File: src/rtl/hazard_scoreboard.sv
// ---------------------------------------------------------------------------
// hazard_scoreboard
//
// Hazard unit for the 5-stage MIPS core. It keeps a shadow pipeline of
// destination-register / Tnew records for the E, M and W stages and derives
// the D-stage stall, the E-stage bubble and the forwarding-mux selects for
// the D and E stages from them.
//
// Ports:
//   clk        core clock, rising edge
//   reset_n    synchronous active-low reset, clears every record
//   rs_d/rt_d  D-stage source registers
//   tuse_rs_d  cycles until rs is needed, counted from D (3 = unused)
//   tuse_rt_d  same for rt
//   a3_d       D-stage destination register (after RegDst resolution)
//   we_d       D-stage RegWrite
//   tnew_d     D-stage Tnew as seen on E entry
//   stall      hold PC and the D register
//   bubble_e   clear the D/E register this edge (always equals stall)
//   fwd_rs_d   D-stage rs select: 0 regfile, 1 E result, 2 M result
//   fwd_rt_d   D-stage rt select: same encoding
//   fwd_rs_e   E-stage rs select: 0 E-register value, 1 M result, 2 W result
//   fwd_rt_e   E-stage rt select: same encoding
//
// All outputs are combinational from the registered records plus the
// current D-stage inputs; the records advance on every clock edge.
// ---------------------------------------------------------------------------
module hazard_scoreboard #(
    parameter int ADDR_W = 5,
    parameter int TNEW_W = 2
) (
    input  logic              clk,
    input  logic              reset_n,
    input  logic [ADDR_W-1:0] rs_d,
    input  logic [ADDR_W-1:0] rt_d,
    input  logic [TNEW_W-1:0] tuse_rs_d,
    input  logic [TNEW_W-1:0] tuse_rt_d,
    input  logic [ADDR_W-1:0] a3_d,
    input  logic              we_d,
    input  logic [TNEW_W-1:0] tnew_d,
    output logic              stall,
    output logic              bubble_e,
    output logic [1:0]        fwd_rs_d,
    output logic [1:0]        fwd_rt_d,
    output logic [1:0]        fwd_rs_e,
    output logic [1:0]        fwd_rt_e
);

    // Tuse value meaning "operand not read".
    localparam logic [TNEW_W-1:0] TUSE_NONE = '1;

    // -----------------------------------------------------------------------
    // Shadow pipeline records
    // -----------------------------------------------------------------------
    logic              e_we;
    logic [ADDR_W-1:0] e_a3;
    logic [TNEW_W-1:0] e_tnew;
    logic [ADDR_W-1:0] e_rs;
    logic [ADDR_W-1:0] e_rt;

    logic              m_we;
    logic [ADDR_W-1:0] m_a3;
    logic [TNEW_W-1:0] m_tnew;

    logic              w_we;
    logic [ADDR_W-1:0] w_a3;
    logic [TNEW_W-1:0] w_tnew;

    // Saturating decrement: a result that is already ready stays ready.
    function automatic logic [TNEW_W-1:0] sat_dec(input logic [TNEW_W-1:0] x);
        logic [TNEW_W-1:0] res;
        res = '0;
        if (x != '0) begin
            res = x - 1'b1;
        end
        return res;
    endfunction

    // A stage is a source for r only if it writes r and r is not $0.
    function automatic logic stage_match(
        input logic              we,
        input logic [ADDR_W-1:0] a3,
        input logic [ADDR_W-1:0] r
    );
        return we && (a3 == r) && (r != '0);
    endfunction

    // -----------------------------------------------------------------------
    // Match terms
    // -----------------------------------------------------------------------
    logic e_hit_rs_d, e_hit_rt_d;
    logic m_hit_rs_d, m_hit_rt_d;
    logic m_hit_rs_e, m_hit_rt_e;
    logic w_hit_rs_e, w_hit_rt_e;

    assign e_hit_rs_d = stage_match(e_we, e_a3, rs_d);
    assign e_hit_rt_d = stage_match(e_we, e_a3, rt_d);
    assign m_hit_rs_d = stage_match(m_we, m_a3, rs_d);
    assign m_hit_rt_d = stage_match(m_we, m_a3, rt_d);
    assign m_hit_rs_e = stage_match(m_we, m_a3, e_rs);
    assign m_hit_rt_e = stage_match(m_we, m_a3, e_rt);
    assign w_hit_rs_e = stage_match(w_we, w_a3, e_rs);
    assign w_hit_rt_e = stage_match(w_we, w_a3, e_rt);

    // -----------------------------------------------------------------------
    // Stall: a producer in E or M that needs more cycles than the consumer
    // can wait. W is covered by regfile write-through and never stalls.
    // -----------------------------------------------------------------------
    logic stall_rs;
    logic stall_rt;

    always_comb begin
        stall_rs = 1'b0;
        if (tuse_rs_d != TUSE_NONE) begin
            stall_rs = (e_hit_rs_d && (e_tnew > tuse_rs_d)) ||
                       (m_hit_rs_d && (m_tnew > tuse_rs_d));
        end
    end

    always_comb begin
        stall_rt = 1'b0;
        if (tuse_rt_d != TUSE_NONE) begin
            stall_rt = (e_hit_rt_d && (e_tnew > tuse_rt_d)) ||
                       (m_hit_rt_d && (m_tnew > tuse_rt_d));
        end
    end

    assign stall    = stall_rs || stall_rt;
    assign bubble_e = stall;

    // -----------------------------------------------------------------------
    // Forward selects. The newest matching stage decides; if that stage's
    // result is not ready yet the select falls back to 0 rather than to an
    // older, stale copy (the stall logic covers that case).
    // -----------------------------------------------------------------------
    always_comb begin
        fwd_rs_d = 2'd0;
        if (e_hit_rs_d) begin
            fwd_rs_d = (e_tnew == '0) ? 2'd1 : 2'd0;
        end else if (m_hit_rs_d) begin
            fwd_rs_d = (m_tnew == '0) ? 2'd2 : 2'd0;
        end
    end

    always_comb begin
        fwd_rt_d = 2'd0;
        if (e_hit_rt_d) begin
            fwd_rt_d = (e_tnew == '0) ? 2'd1 : 2'd0;
        end else if (m_hit_rt_d) begin
            fwd_rt_d = (m_tnew == '0) ? 2'd2 : 2'd0;
        end
    end

    always_comb begin
        fwd_rs_e = 2'd0;
        if (m_hit_rs_e) begin
            fwd_rs_e = (m_tnew == '0) ? 2'd1 : 2'd0;
        end else if (w_hit_rs_e) begin
            fwd_rs_e = 2'd2;
        end
    end

    always_comb begin
        fwd_rt_e = 2'd0;
        if (m_hit_rt_e) begin
            fwd_rt_e = (m_tnew == '0) ? 2'd1 : 2'd0;
        end else if (w_hit_rt_e) begin
            fwd_rt_e = 2'd2;
        end
    end

    // -----------------------------------------------------------------------
    // Record advance. A stall injects a bubble into E; M and W always shift.
    // Writes to $0 are recorded with we = 0 so they can never match.
    // -----------------------------------------------------------------------
    always_ff @(posedge clk) begin
        if (!reset_n) begin
            e_we   <= 1'b0;
            e_a3   <= '0;
            e_tnew <= '0;
            e_rs   <= '0;
            e_rt   <= '0;
            m_we   <= 1'b0;
            m_a3   <= '0;
            m_tnew <= '0;
            w_we   <= 1'b0;
            w_a3   <= '0;
            w_tnew <= '0;
        end else begin
            if (stall) begin
                e_we   <= 1'b0;
                e_a3   <= '0;
                e_tnew <= '0;
                e_rs   <= '0;
                e_rt   <= '0;
            end else begin
                e_we   <= we_d && (a3_d != '0);
                e_a3   <= a3_d;
                e_tnew <= tnew_d;
                e_rs   <= rs_d;
                e_rt   <= rt_d;
            end
            m_we   <= e_we;
            m_a3   <= e_a3;
            m_tnew <= sat_dec(e_tnew);
            w_we   <= m_we;
            w_a3   <= m_a3;
            w_tnew <= sat_dec(m_tnew);
        end
    end

endmodule

File: config.mk
export PLATFORM = ihp-sg13g2
export DESIGN_NAME = hazard_scoreboard
export DESIGN_NICKNAME = d
export VERILOG_FILES = /design/src/rtl/hazard_scoreboard.sv
export SDC_FILE = /design/constraint.sdc
export NUM_CORES = 1
export LEC_CHECK = 0
export BUFFER_PORTS_ARGS = -buffer_cell sg13g2_buf_2
export CORE_MARGIN = 22
export CORE_UTILIZATION = 53
export CTS_CLUSTER_SIZE = 7
export DETAILED_ROUTE_END_ITERATION = 7
export HOLD_SLACK_MARGIN = 0.02
export PLACE_DENSITY = 0.75
export REMOVE_ABC_BUFFERS = 1
export SYNTH_ARGS = -nofsm -noshare
export SYNTH_HDL_FRONTEND = slang
export SYNTH_SLANG_ARGS = --single-unit
File: constraint.sdc
create_clock -name clk -period 2.6 [get_ports clk]
set_clock_uncertainty 0.1 [all_clocks]
set_input_delay 0.52 -clock clk [delete_from_list [all_inputs] [get_ports clk]]
set_output_delay 0.52 -clock clk [all_outputs]
set_load 0.1 [all_outputs]
# ---- After elaboration in Yosys (flattened, before gate mapping)
# Index checks and enable logic that the tools add are counted.
dict set report word_totals {
  regBits 32
  in_bits 24
  out_inout_bits 10
  word_cells 73
}
dict set report classes {
  addsub 1
  magnitude_cmp 4
  eq_ne 10
  mux 13
  bitwise_logic 1
  n_reduce_logical 34
}
# operator count
set op_table {}
lappend op_table {{== test 5 bit} 8}
lappend op_table {{nonzero test 5 bit} 5}
lappend op_table {{logical AND 1 bit} 21}
lappend op_table {{two-way mux 2 bit} 9}
lappend op_table {{greater-than comparator 2 bit} 4}
lappend op_table {{logical NOT 2 bit} 2}
lappend op_table {{two-way mux 1 bit} 4}
lappend op_table {{!= test 2 bit (second input constant)} 2}
lappend op_table {{logical OR 1 bit} 3}
lappend op_table {{AND reduction 2 bit} 1}
lappend op_table {{nonzero test 2 bit} 1}
lappend op_table {{OR reduction 2 bit} 1}
lappend op_table {{subtractor 2 x 1 -> 2 bit (second input constant)} 1}
lappend op_table {{NOT 1 bit} 1}

# ---- Logic depth before layout (Yosys ltp)
# Gate-level depths: netlist of the first run.
dict set report logic_depth {
  ltp_word 8
  depth_mapped 7
  depth_no_buf 5
}

# ---- Worst setup path after synthesis of the first run
# No wires, ideal clock.
dict set report synth_path {
  kind {input -> output}
  startpoint {input rs_d[2]}
  endpoint {output stall}
  arrival_time_ns 1.968
  t_required_ns 1.980
  path_slack_ns 0.012
  path_stages 7
  path_buffers 2
  path_cell_list {nor4_2 -> nor2b_2 -> or4_1 -> nand3_1 -> buf_8 -> nand2b_1 -> buf_1}
}
dict set report synth_via {
  elab_chain_len 7
  elab_cells_between_ends 12
  classes_between {2 x eq/ne; 1 x mux; 9 x reduce/logical}
}
# element line_no
set synth_rtl {}
lappend synth_rtl {{start, declared} 34} ;# input logic [ADDR_W-1:0] rs_d,
lappend synth_rtl {{== test 5 bit} 85} ;# return we && (a3 == r) && (r != '0);
lappend synth_rtl {{logical AND 1 bit (2 in series)} 85}
lappend synth_rtl {{logical AND 1 bit (on tied branches)} {115, 116}}
lappend synth_rtl {{logical OR 1 bit (*)} 115} ;# stall_rs = (e_hit_rs_d && (e_tnew > tuse_rs_d)) ||
lappend synth_rtl {{two-way mux 1 bit (*)} 114} ;# if (tuse_rs_d != TUSE_NONE) begin
lappend synth_rtl {{logical OR 1 bit (*)} 128} ;# assign stall = stall_rs || stall_rt;
lappend synth_rtl {{end, declared} 41} ;# output logic stall,
# Mark *: on every way between the ends. The rest lies on a longest branch, timed or not.

# ---- Worst setup path in the final report of the first run
dict set report layout_path {
  startpoint {input rs_d[2]}
  endpoint {output bubble_e}
}
dict set report layout_via {
  elab_chain_len 7
  elab_cells_between_ends 12
  classes_between {2 x eq/ne; 1 x mux; 9 x reduce/logical}
}
# element line_no
set layout_rtl {}
lappend layout_rtl {{== test 5 bit} 85}
lappend layout_rtl {{logical AND 1 bit (2 in series)} 85}
lappend layout_rtl {{logical AND 1 bit (on tied branches)} {115, 116}}
lappend layout_rtl {{logical OR 1 bit (*)} 115}
lappend layout_rtl {{two-way mux 1 bit (*)} 114}
lappend layout_rtl {{logical OR 1 bit (*)} 128}
lappend layout_rtl {{end, declared} 42} ;# output logic bubble_e,
# Marked as above.

==> summary.txt, run 1 <==
Pwr
  – Maximum VDD drop: between 1500 and 2000 uV
  – Leakage power: 0.1669 uW
  – Clock power frac: between 20% and 30%
  – Net switching power: ~170 uW
  – Power Internal: ~860 uW
  – Combinational group share of total power: ~8.7%
  – PD cells: between 200 and 300 mW/mm^2
  – Switching power share of the total: between 10% and 20%
  – Sequential share of power: between 60% and 70%

Finish
  – Antenna Diode Count: 0
  – Share of layout cells above drive strength 1: between 20% and 30%
  – # nets final: between 200 and 300
  – Cell Count, Final, Fillers Out: around 270
  – Area Growth Syn to Fin: 16.38%

Synthesis
  – Post-synthesis register bit count: 32
  – Post-synth top area share: approximately 46%
  – Largest cells by area after synthesis: dfrbpq_1 (46%), xnor2_1 (12%), nand3_1 (5.0%)
  – Gate Count Post-Synth: slightly below 200
  – Top cells by count, synth: dfrbpq_1 (32), xnor2_1 (29), nand3_1 (19), and2_1 (13)
  – Post-Syn Area per Cell: around 17 um^2
  – Main flop type after synthesis: dfrbpq_1
  – Netlist Area Pre-Place: approximately 0.0034 mm^2
  – Most common cell in the netlist: dfrbpq_1
  – Register area share after synthesis: about 46%
  – Largest area contributor in the netlist: dfrbpq_1
  – Synth cell types: 28
  – Yosys Warn Count: 1

STA
  – Final Hold Fails: 0
  – Final period util: 89.31%
  – Final worst slack: about 280 ps
  – Rel. slew slack: a little under nine tenths
  – Max-fanout violation count: 0
  – RSZ-0062 raised after global routing: no
  – Fin crit period: roughly 2300 ps
  – Pins Over Slew Limit: 0
  – Fin Setup TNS: 0 ps
  – Worst-margin pin slew: about 340 ps
  – Hold_ws: a little over 200 ps
  – Max Fclk: between 400 and 500 MHz
  – Final setup fails: 0

Drt
  – DR vias: between 1000 and 1500
  – Vias/cell: roughly 5.5
  – Detail Route Antenna Nets: 0
  – Iteration-0 DRC Markers: 69
  – Drt total wl: about 6300 um
  – WL/cell: between 20 and 25 um
  – DR pass1 iterations: 4
  – Drc violations: 0

Clock network
  – Cts hold-fix bufs: 0
  – CTS tree: built
  – Worst skew pair latency: about 220 ps
  – Post-cts sizing count: 0
  – CTS root buf: buf_4
  – Clock Pin Slew Worst Setup and Hold Paths: roughly 40 ps
  – Clk sinks: 32
  – CTS Buf Count: 9
  – H-tree levels: 3
  – Setup bufs post-CTS: 0
  – Worst-case clock buffer depth: 2

Floorplan
  – Placeable core area: between 0.006 and 0.007 mm^2
  – Row count: 21
  – Tap Cells: 0
  – Initial Utilization: ~54%
  – Die width: 124.4 um
  – Die H: between 100 and 150 um
  – Die Area: approximately 0.015 mm^2
  – # IOs: 34

Place
  – Post-Place Setup Slack: 300.0 ps
  – Placed Instances: 260
  – Hpwl dp: 5056 um
  – I/O Buffers: 33
  – RD Place Congestion: around 0.53

GRT
  – Overflow after GRT: 0
  – Antenna violations before repair: 0
  – Largest net degree at the start of global routing: 9
  – First-pass GRT wire length: between 9000 and 10000 um
  – Gr usage total: between 5 and 6%
  – Vias in the first global route: about 1500

Worst hold path
  – Hold WC Path Type: reg2reg

Worst setup path
  – Worst path most repeated cell: buf_2
  – Slowest CP cell: nand3_1
  – Worst EP required: 1980 ps
  – CP peak stage delay: 290 ps
  – Critical Path AT: about 1700 ps
  – Critical-path cell list: buf_2, nor4_2, nor2b_2, or4_1, nand3_1, nand2b_1, buf_2
  – Worst setup EP type: primary output
  – Type of origin of the critical path: input port
  – Crit-path max FO: 7
  – Critical path type: in2out

Run status
  – Status: finished clean

Flow run
  – Max Cap Viol: 0
==> cells by family (layout without fill, tap and decap cells) <==
family | Yosys count | count (layout) | synth area share (%)
and+or+nand+nor | 106 | 106 | 30.70
buffers and inverters | 14 | 55 | 5.249
xor gates and xnor gates | 38 | 38 | 16.12
AOI/OAI and AO/OA | 6 | 6 | 1.909
DFF | 32 | 32 | 45.81
other | 1 | 32 | 0.2121
==> placed cells by master, fill, tap and decap left out <==
cell / n
buf_1: 8
xnor2_1: 29
nor4_2: 3
nor3_1: 2
nor2_1: 10
a221oi_1: 2
or2_1: 3
tiehi: 32
nor2_2: 10
nor2b_1: 7
nand3_1: 19
a21oi_1: 2
nand2_1: 7
and2_1: 13
or4_1: 2
buf_4: 9
and4_1: 1
nand2b_1: 8
buf_2: 33
inv_1: 5
or3_2: 1
nand4_1: 9
o21ai_1: 2
dfrbpq_1: 32
nor4_1: 8
xor2_1: 9
nor2b_2: 1
and3_1: 2
==> routing by layer <==
layer	up-vias	routed length, um	global-route usage (%)
Metal1	807	-	-
Metal2	617	3465	15.80
Metal3	52	2552	8.520
Metal4	0	242	0.06111
Metal5	-	0	0
==> flip-flops by register name, summed over array words and instances (netlist names) <==
signal  count
e_a3        5
e_rt        5
e_we        1
e_rs        5
w_we        1
m_tnew      2
e_tnew      2
m_a3        5
m_we        1
w_a3        5
==> layout make-up <==
class	instances	area, um^2
timing repair buffer	41	357.4
inverter	5	27.22
clock buffer	9	130.6
sequential	32	1568
fill	344	2380
tie	32	232.2
multi-input combinational	150	1667
==> power by group through the flow <==
stage / clock (uW) / sequential (uW) / combinational [uW]
5_1_grt: 263 / 705 / 97.3
6_report: 233 / 703 / 88.8
3_3_place_gp: 0 / 710 / 86.1
2_1_floorplan: 0 / 704 / 55.8
3_5_place_dp: 0 / 710 / 87.6
4_1_cts: 243 / 704 / 87.9
==> metrics by stage <==
step / util (%) / cell area [um^2] / total power, uW
after floorplan: - / 3495 / 760.2
after global placement: 60.54 / 3852 / 796.4
after detailed placement: 60.54 / 3852 / 798.1
after CTS: 62.59 / 3983 / 1034
after global routing: 62.59 / 3983 / 1065
final: 62.59 / 3983 / 1025
==> worst paths after layout <==
path / startpoint / endpoint / slack (ps) / cells after the start
max: rs_d[2] / bubble_e / 280 / 7
min: e_we / m_we / 210 / 1
max reg2reg: m_a3[4] / e_a3[1] / 1130 / 6
min reg2reg: e_we / m_we / 210 / 1
==> critical path, delay by kind of cell <==
family	cells	cell delay, ps
buffers and inverters	2	300
AND/OR/NAND/NOR	5	880
Power figures use the tool's default switching activity.
==> run 2: changes to the inputs <==
ABC_AREA = 1   (was unset)
CORE_MARGIN = unset   (was 22)
GPL_TIMING_DRIVEN = 0   (was unset)
==> summary.txt, run 2 <==
Clock network
  – Post-cts sizing count: 0 (unchanged)
  – CTS root buf: buf_4
  – Clock Pin Slew Worst Setup and Hold Paths: 30 ps (about the same)
  – H-tree levels: 3 (unchanged)
  – Clk sinks: 32 (unchanged)
  – Setup bufs post-CTS: 0 (unchanged)
  – CTS tree: built
  – Worst-case clock buffer depth: 2 (unchanged)
  – Worst skew pair latency: 230 ps (about the same)
  – CTS Buf Count: 9 (unchanged)
  – Cts hold-fix bufs: 0 (unchanged)

STA
  – Fin Setup TNS: 0 ps (unchanged)
  – Max-fanout violation count: 0 (unchanged)
  – RSZ-0062 raised after global routing: no
  – Fin crit period: 2040 ps (-282.0 ps)
  – Max Fclk: 490.2 MHz (+14%)
  – Final setup fails: 0 (unchanged)
  – Worst-margin pin slew: 218.9 ps (-122.4 ps)
  – Final Hold Fails: 0 (unchanged)
  – Pins Over Slew Limit: 0 (unchanged)
  – Final worst slack: 559.9 ps (+282.0 ps)
  – Final period util: 78.47% (-11 points)
  – Rel. slew slack: 91.27% (+4.9 points)

Worst setup path
  – Crit-path max FO: 4 (-3)
  – Worst EP required: 1980 ps (about the same)
  – Worst setup EP type: primary output
  – Critical Path AT: 1420 ps (-280 ps)
  – Type of origin of the critical path: input port
  – Critical path type: in2out

GRT
  – Overflow after GRT: 0 (unchanged)
  – First-pass GRT wire length: 9979 um (+4.0%)
  – Antenna violations before repair: 0 (unchanged)
  – Vias in the first global route: 1670 (+9.7%)
  – Largest net degree at the start of global routing: 9 (unchanged)
  – Gr usage total: 6.779% (+0.92 points)

Synthesis
  – Netlist Area Pre-Place: 0.003458 mm^2 (+1.1%)
  – Most common cell in the netlist: nand2_1
  – Largest area contributor in the netlist: dfrbpq_1
  – Post-Syn Area per Cell: 13.78 um^2 (-21%)
  – Top cells by count, synth: nand2_1 (47), inv_1 (37), nor2_1 (35), dfrbpq_1 (32), xnor2_1 (14)
  – Yosys Warn Count: 1 (unchanged)
  – Main flop type after synthesis: dfrbpq_1
  – Register area share after synthesis: 45.33% (-0.48 points)
  – Largest cells by area after synthesis: dfrbpq_1 (45%), nand2_1 (9.9%), nor2_1 (7.3%)
  – Post-synthesis register bit count: 32 (unchanged)
  – Gate Count Post-Synth: 251 (+27%)
  – Post-synth top area share: 45.33% (-0.48 points)
  – Synth cell types: 27 (-3.6%)

Finish
  – # nets final: 351 (+19%)
  – Antenna Diode Count: 0 (unchanged)
  – Most common cell after layout, fill and taps aside: nand2_1
  – Layout fillers: 334 (-2.9%)
  – Area Growth Syn to Fin: 18.68%
  – Most frequent cells in the layout: nand2_1 (47), inv_1 (37), nor2_1 (35)
  – Share of layout cells above drive strength 1: 18.77% (-2.4 points)

Pwr
  – Clock power frac: 22.8% (about the same)
  – Maximum VDD drop: 2662 uV (+43%)
  – Combinational group share of total power: 9.4% (+0.7 points)
  – PD cells: 252.5 mW/mm^2 (-1.9%)
  – Power after layout: 1036 uW (+1.1%)
  – Net switching power: 178.7 uW (+5.2%)
  – Sequential share of power: 67.8% (-0.8 points)
  – Power Internal: 857.6 uW (+0.26%)
  – Switching power share of the total: 17.24% (+0.67 points)
  – Leakage power: 0.1363 uW (-18%)

Floorplan
  – Die Area: 0.01340 mm^2 (-13%)
  – Initial Utilization: 57.07% (+3.3 points)
  – Die H: 115.8 um (-6.9%)
  – Placeable core area: 0.006060 mm^2 (-4.8%)
  – Tap Cells: 0 (unchanged)
  – Row count: 20 (-4.8%)
  – # IOs: 34 (unchanged)
  – Die width: 115.8 um (-6.9%)

Place
  – RD Place Congestion: 0.4779 (-10%)
  – Hpwl dp: 4795 um (-5.2%)
  – Post-Place Setup Slack: 584.2 ps (+284.2 ps)
  – I/O Buffers: 33 (unchanged)

Drt
  – Iteration-0 DRC Markers: 71 (+2.9%)
  – Detail Route Antenna Nets: 0 (unchanged)
  – Vias/cell: 5.018 (-8.5%)
  – WL/cell: 18.49 um (-21%)
  – DR vias: 1631 (+11%)
  – Drt total wl: 6009 um (-4.0%)
  – DR pass1 iterations: 4 (unchanged)
  – Drc violations: 0 (unchanged)

Run status
  – Status: finished clean

Worst hold path
  – Hold WC Path Type: reg2reg

Flow run
  – Max Cap Viol: 0 (unchanged)
-- run 2: cell types whose count changed in the layout (fill, tap and decap cells not counted), moves of 9 or more --
cell,change
nand2_1,+40
inv_1,+32
nor2_1,+25
xnor2_1,-15
and2_1,-12
nor2b_2,+11
a21oi_1,+9
nor2_2,-9
-- run 2: critical path: stages --
cell	delay, ps
buf_2	70
inv_2	50
nor2_1	40
nor2_1	70
nand2_1	50
nor2_1	120
nand3_1	140
nand2_2	60
nor2_2	50
inv_1	40
buf_2	210
-- run 2: metrics by stage --
step	std cells	hold WS (ps)	area [um^2]	util (%)
4_1_cts	325	158.8	4104	67.72
3_5_place_dp	316	152.0	3974	65.57
5_1_grt	325	168.0	4104	67.72
2_1_floorplan	279	145.3	3645	-
6_report	325	160.4	4104	67.72
3_3_place_gp	312	153.3	3945	65.09
-- run 2: kinds of logic (layout without fill, tap and decap cells) --
family / count (synthesis) / after routing / share of synthesized area (%)
xor gates and xnor gates: 17 / 17 / 7.136
buffers and inverters: 42 / 85 / 7.346
AOI/OAI and AO/OA: 21 / 21 / 5.872
and+or+nand+nor: 138 / 138 / 34.10
DFF: 32 / 32 / 45.33
other: 1 / 32 / 0.2099
-- run 2: power by group through the flow --
stage          clock (uW)  combinational, uW  sequential (uW)
2_1_floorplan           0               66.1              704
3_3_place_gp            0               93.3              709
3_5_place_dp            0               96.6              709
4_1_cts               244               97.1              702
5_1_grt               266                110              704
6_report              237               97.2              702
-- run 2: path summary, 6_finish.rpt --
| check | cells after the start | endpoint | start | slack [ps] |
|---|---|---|---|---|
| max | 11 | stall | rt_d[0] | 560 |
| min | 2 | m_we | e_we | 160 |
| max reg2reg | 10 | e_rs[3] | m_a3[4] | 940 |
| min reg2reg | 2 | m_we | e_we | 160 |
-- run 2: layer usage --
metal,part of all wire [%],GRT usage (%),routed length (um),vias to the layer above
Metal1,-,-,-,924
Metal3,39,9.682,2372,40
Metal2,57,18.49,3407,667
Metal4,3.8,0.1401,229,0
Metal5,0,0,0,-
-- run 2: final cells by class --
cell class,instances,area [um^2],area share [%]
Inverter,39,215.9,5.261
Multi-Input combinational cell,176,1629,39.70
Clock buffer,9,130.6,3.183
Timing Repair Buffer,37,328.4,8.002
Sequential cell,32,1568,38.20
Tie cell,32,232.2,5.659
==> run 3: changes to the inputs <==
CORE_UTILIZATION = 51   (was 53)
clock period = 1.7 ns   (was 2.6 ns; I/O delays follow)
==> summary.txt, run 3 (synthesized netlist as in run 2, its figures left out) <==
Clock network
  – CTS root buf: buf_4
  – Clock Pin Slew Worst Setup and Hold Paths: 40 ps (about the same)
  – H-tree levels: 3 (unchanged)
  – CTS Buf Count: 9 (unchanged)
  – Clk sinks: 32 (unchanged)
  – Worst skew pair latency: 220 ps (about the same)
  – CTS tree: built
  – Worst-case clock buffer depth: 2 (unchanged)
  – Cts hold-fix bufs: 0 (unchanged)

STA
  – Pins Over Slew Limit: 0 (unchanged)
  – Max Fclk: 626.6 MHz
  – Final setup fails: 0 (unchanged)
  – Worst-margin pin slew: 217.2 ps (-1.681 ps)
  – Rel. slew slack: 91.34% (about the same)
  – Final Hold Fails: 0 (unchanged)
  – Fin Setup TNS: 0 ps (unchanged)
  – Max-fanout violation count: 0 (unchanged)
  – Final period util: ~94%
  – Fin crit period: 1596 ps
  – Final worst slack: 104.2 ps (-455.7 ps)

Floorplan
  – Row count: 21 (+5.0%)
  – Die Area: 0.01377 mm^2 (+2.7%)
  – Die width: 117.3 um (+1.4%)
  – Initial Utilization: 53.08% (-4.0 points)
  – Tap Cells: 0 (unchanged)
  – Placeable core area: 0.006516 mm^2 (+7.5%)
  – # IOs: 34 (unchanged)
  – Die H: 117.3 um (+1.4%)

Worst hold path
  – Hold WC Path Type: reg2reg
  – Hold path depth: 2 (unchanged)

Place
  – Area of placed instances: 0.003981 mm^2 (+0.18%)
  – RD Place Congestion: 0.4836 (+1.2%)
  – Hpwl dp: 4858 um (+1.3%)
  – Post-Place Setup Slack: 63.57 ps (-520.7 ps)
  – I/O Buffers: 33 (unchanged)

Pwr
  – Power Internal: 1319 uW (+54%)
  – PD cells: 373.0 mW/mm^2 (+48%)
  – Maximum VDD drop: 3596 uV (+35%)
  – Sequential share of power: 67.4% (-0.4 points)
  – Power after layout: 1597 uW (+54%)
  – Clock power frac: 22.7% (about the same)
  – Net switching power: 278.5 uW (+56%)
  – Combinational group share of total power: 10.0% (+0.6 points)
  – Leakage power: 0.1597 uW (+17%)
  – Switching power share of the total: 17.44% (+0.20 points)

Finish
  – Post-route cell area: 0.004282 mm^2 (+4.3%)
  – Antenna Diode Count: 0 (unchanged)
  – Most frequent cells in the layout: nand2_1 (47), inv_1 (35), nor2_1 (32), tiehi (32), dfrbpq_1 (27)
  – Layout Utilization: 65.72% (-2.0 points)
  – Share of layout cells above drive strength 1: 22.42% (+3.7 points)
  – Most common cell after layout, fill and taps aside: nand2_1
  – Area Growth Syn to Fin: 23.82%
  – # nets final: 356 (+1.4%)

Drt
  – Vias/cell: 4.912 (-2.1%)
  – DR vias: 1621 (-0.61%)
  – Detail Route Antenna Nets: 0 (unchanged)
  – Drt total wl: 6205 um (+3.3%)
  – Drc violations: 0 (unchanged)
  – Iteration-0 DRC Markers: 110 (+55%)
  – WL/cell: 18.80 um (+1.7%)
  – DR pass1 iterations: 4 (unchanged)

GRT
  – Vias in the first global route: 1600 (-4.2%)
  – Largest net degree at the start of global routing: 9 (unchanged)
  – Antenna violations before repair: 0 (unchanged)
  – Overflow after GRT: 0 (unchanged)
  – Gr usage total: 6.631% (-0.15 points)
  – First-pass GRT wire length: 9856 um (-1.2%)

Worst setup path
  – Worst setup EP type: primary output
  – Worst EP required: 1260 ps (-720 ps)
  – Type of origin of the critical path: register
  – Critical path type: reg2out
  – Cells on worst reg2reg path: 12 (+2)
  – Critical Path AT: 1160 ps (-260 ps)
  – Crit-path max FO: 5 (+1)

Flow run
  – Max Cap Viol: 0 (unchanged)

Run status
  – Status: finished clean
[run 3: changes by cell type in the layout (fill, tap and decap cells not counted)]
| cell | delta |
|---|---|
| dfrbpq_2 | +5 |
| buf_1 | +4 |
| buf_4 | +4 |
| nor4_1 | -2 |
| inv_1 | -2 |
| dfrbpq_1 | -5 |
| buf_2 | -8 |
| buf_8 | +5 |
| nor2_2 | +3 |
| nor2_1 | -3 |
| nor4_2 | +2 |
| inv_2 | +2 |
[run 3: power groups by stage]
| stage | sequential, uW | clock [uW] | combinational [uW] |
|---|---|---|---|
| final | 1080 | 362 | 159 |
| after global placement | 1080 | 0 | 143 |
| after detailed placement | 1080 | 0 | 149 |
| after CTS | 1070 | 377 | 149 |
| after floorplan | 1080 | 0 | 101 |
| after global routing | 1080 | 414 | 180 |
[run 3: per-layer routing]
metal,wire length [um],track usage [%],part of all wire [%],vias to the layer above
Metal2,3687,19.05,59,651
Metal3,2307,8.723,37,38
Metal4,210,0.1378,3.4,0
Metal1,-,-,-,932
Metal5,0,0,0,-
[run 3: final timing paths]
check                              endpoint     from  slack (ps)
worst max-delay path            fwd_rt_d[1]  m_a3[0]         100
worst min-delay path                   m_we     e_we         160
worst min register to register         m_we     e_we         160
worst max register to register      e_rt[4]  m_a3[0]         300
[run 3: cell type report]
cell class,instances,area [um^2]
multi-input combinational,176,1662
tie,32,232.2
sequential,32,1577
inverter,39,219.5
clock buffer,9,130.6
timing repair buffer,42,460.9
fill,349,2234
[run 3: critical path, stage by stage, from the launching register on]
cell	delay, ps
dfrbpq_2	200
buf_8	80
nor2_1	40
nor2_1	60
nand2_1	60
nor2_2	80
and4_2	190
buf_2	220
[run 3: metrics by stage]
stage | hold WS (ps) | cells
floorplan | 145.3 | 279
global placement | 152.9 | 312
detailed placement | 153.2 | 317
CTS | 161.1 | 326
global route | 148.9 | 330
finish | 164.6 | 330
[run 3: what timing repair did]
item                                    in CTS  in global routing
endpoints found under the setup margin       3                 10
gates resized for setup                      1                 23
setup buffers                                0                  4
pin swaps                                    0                  0
hold endpoints to repair                     0                  0
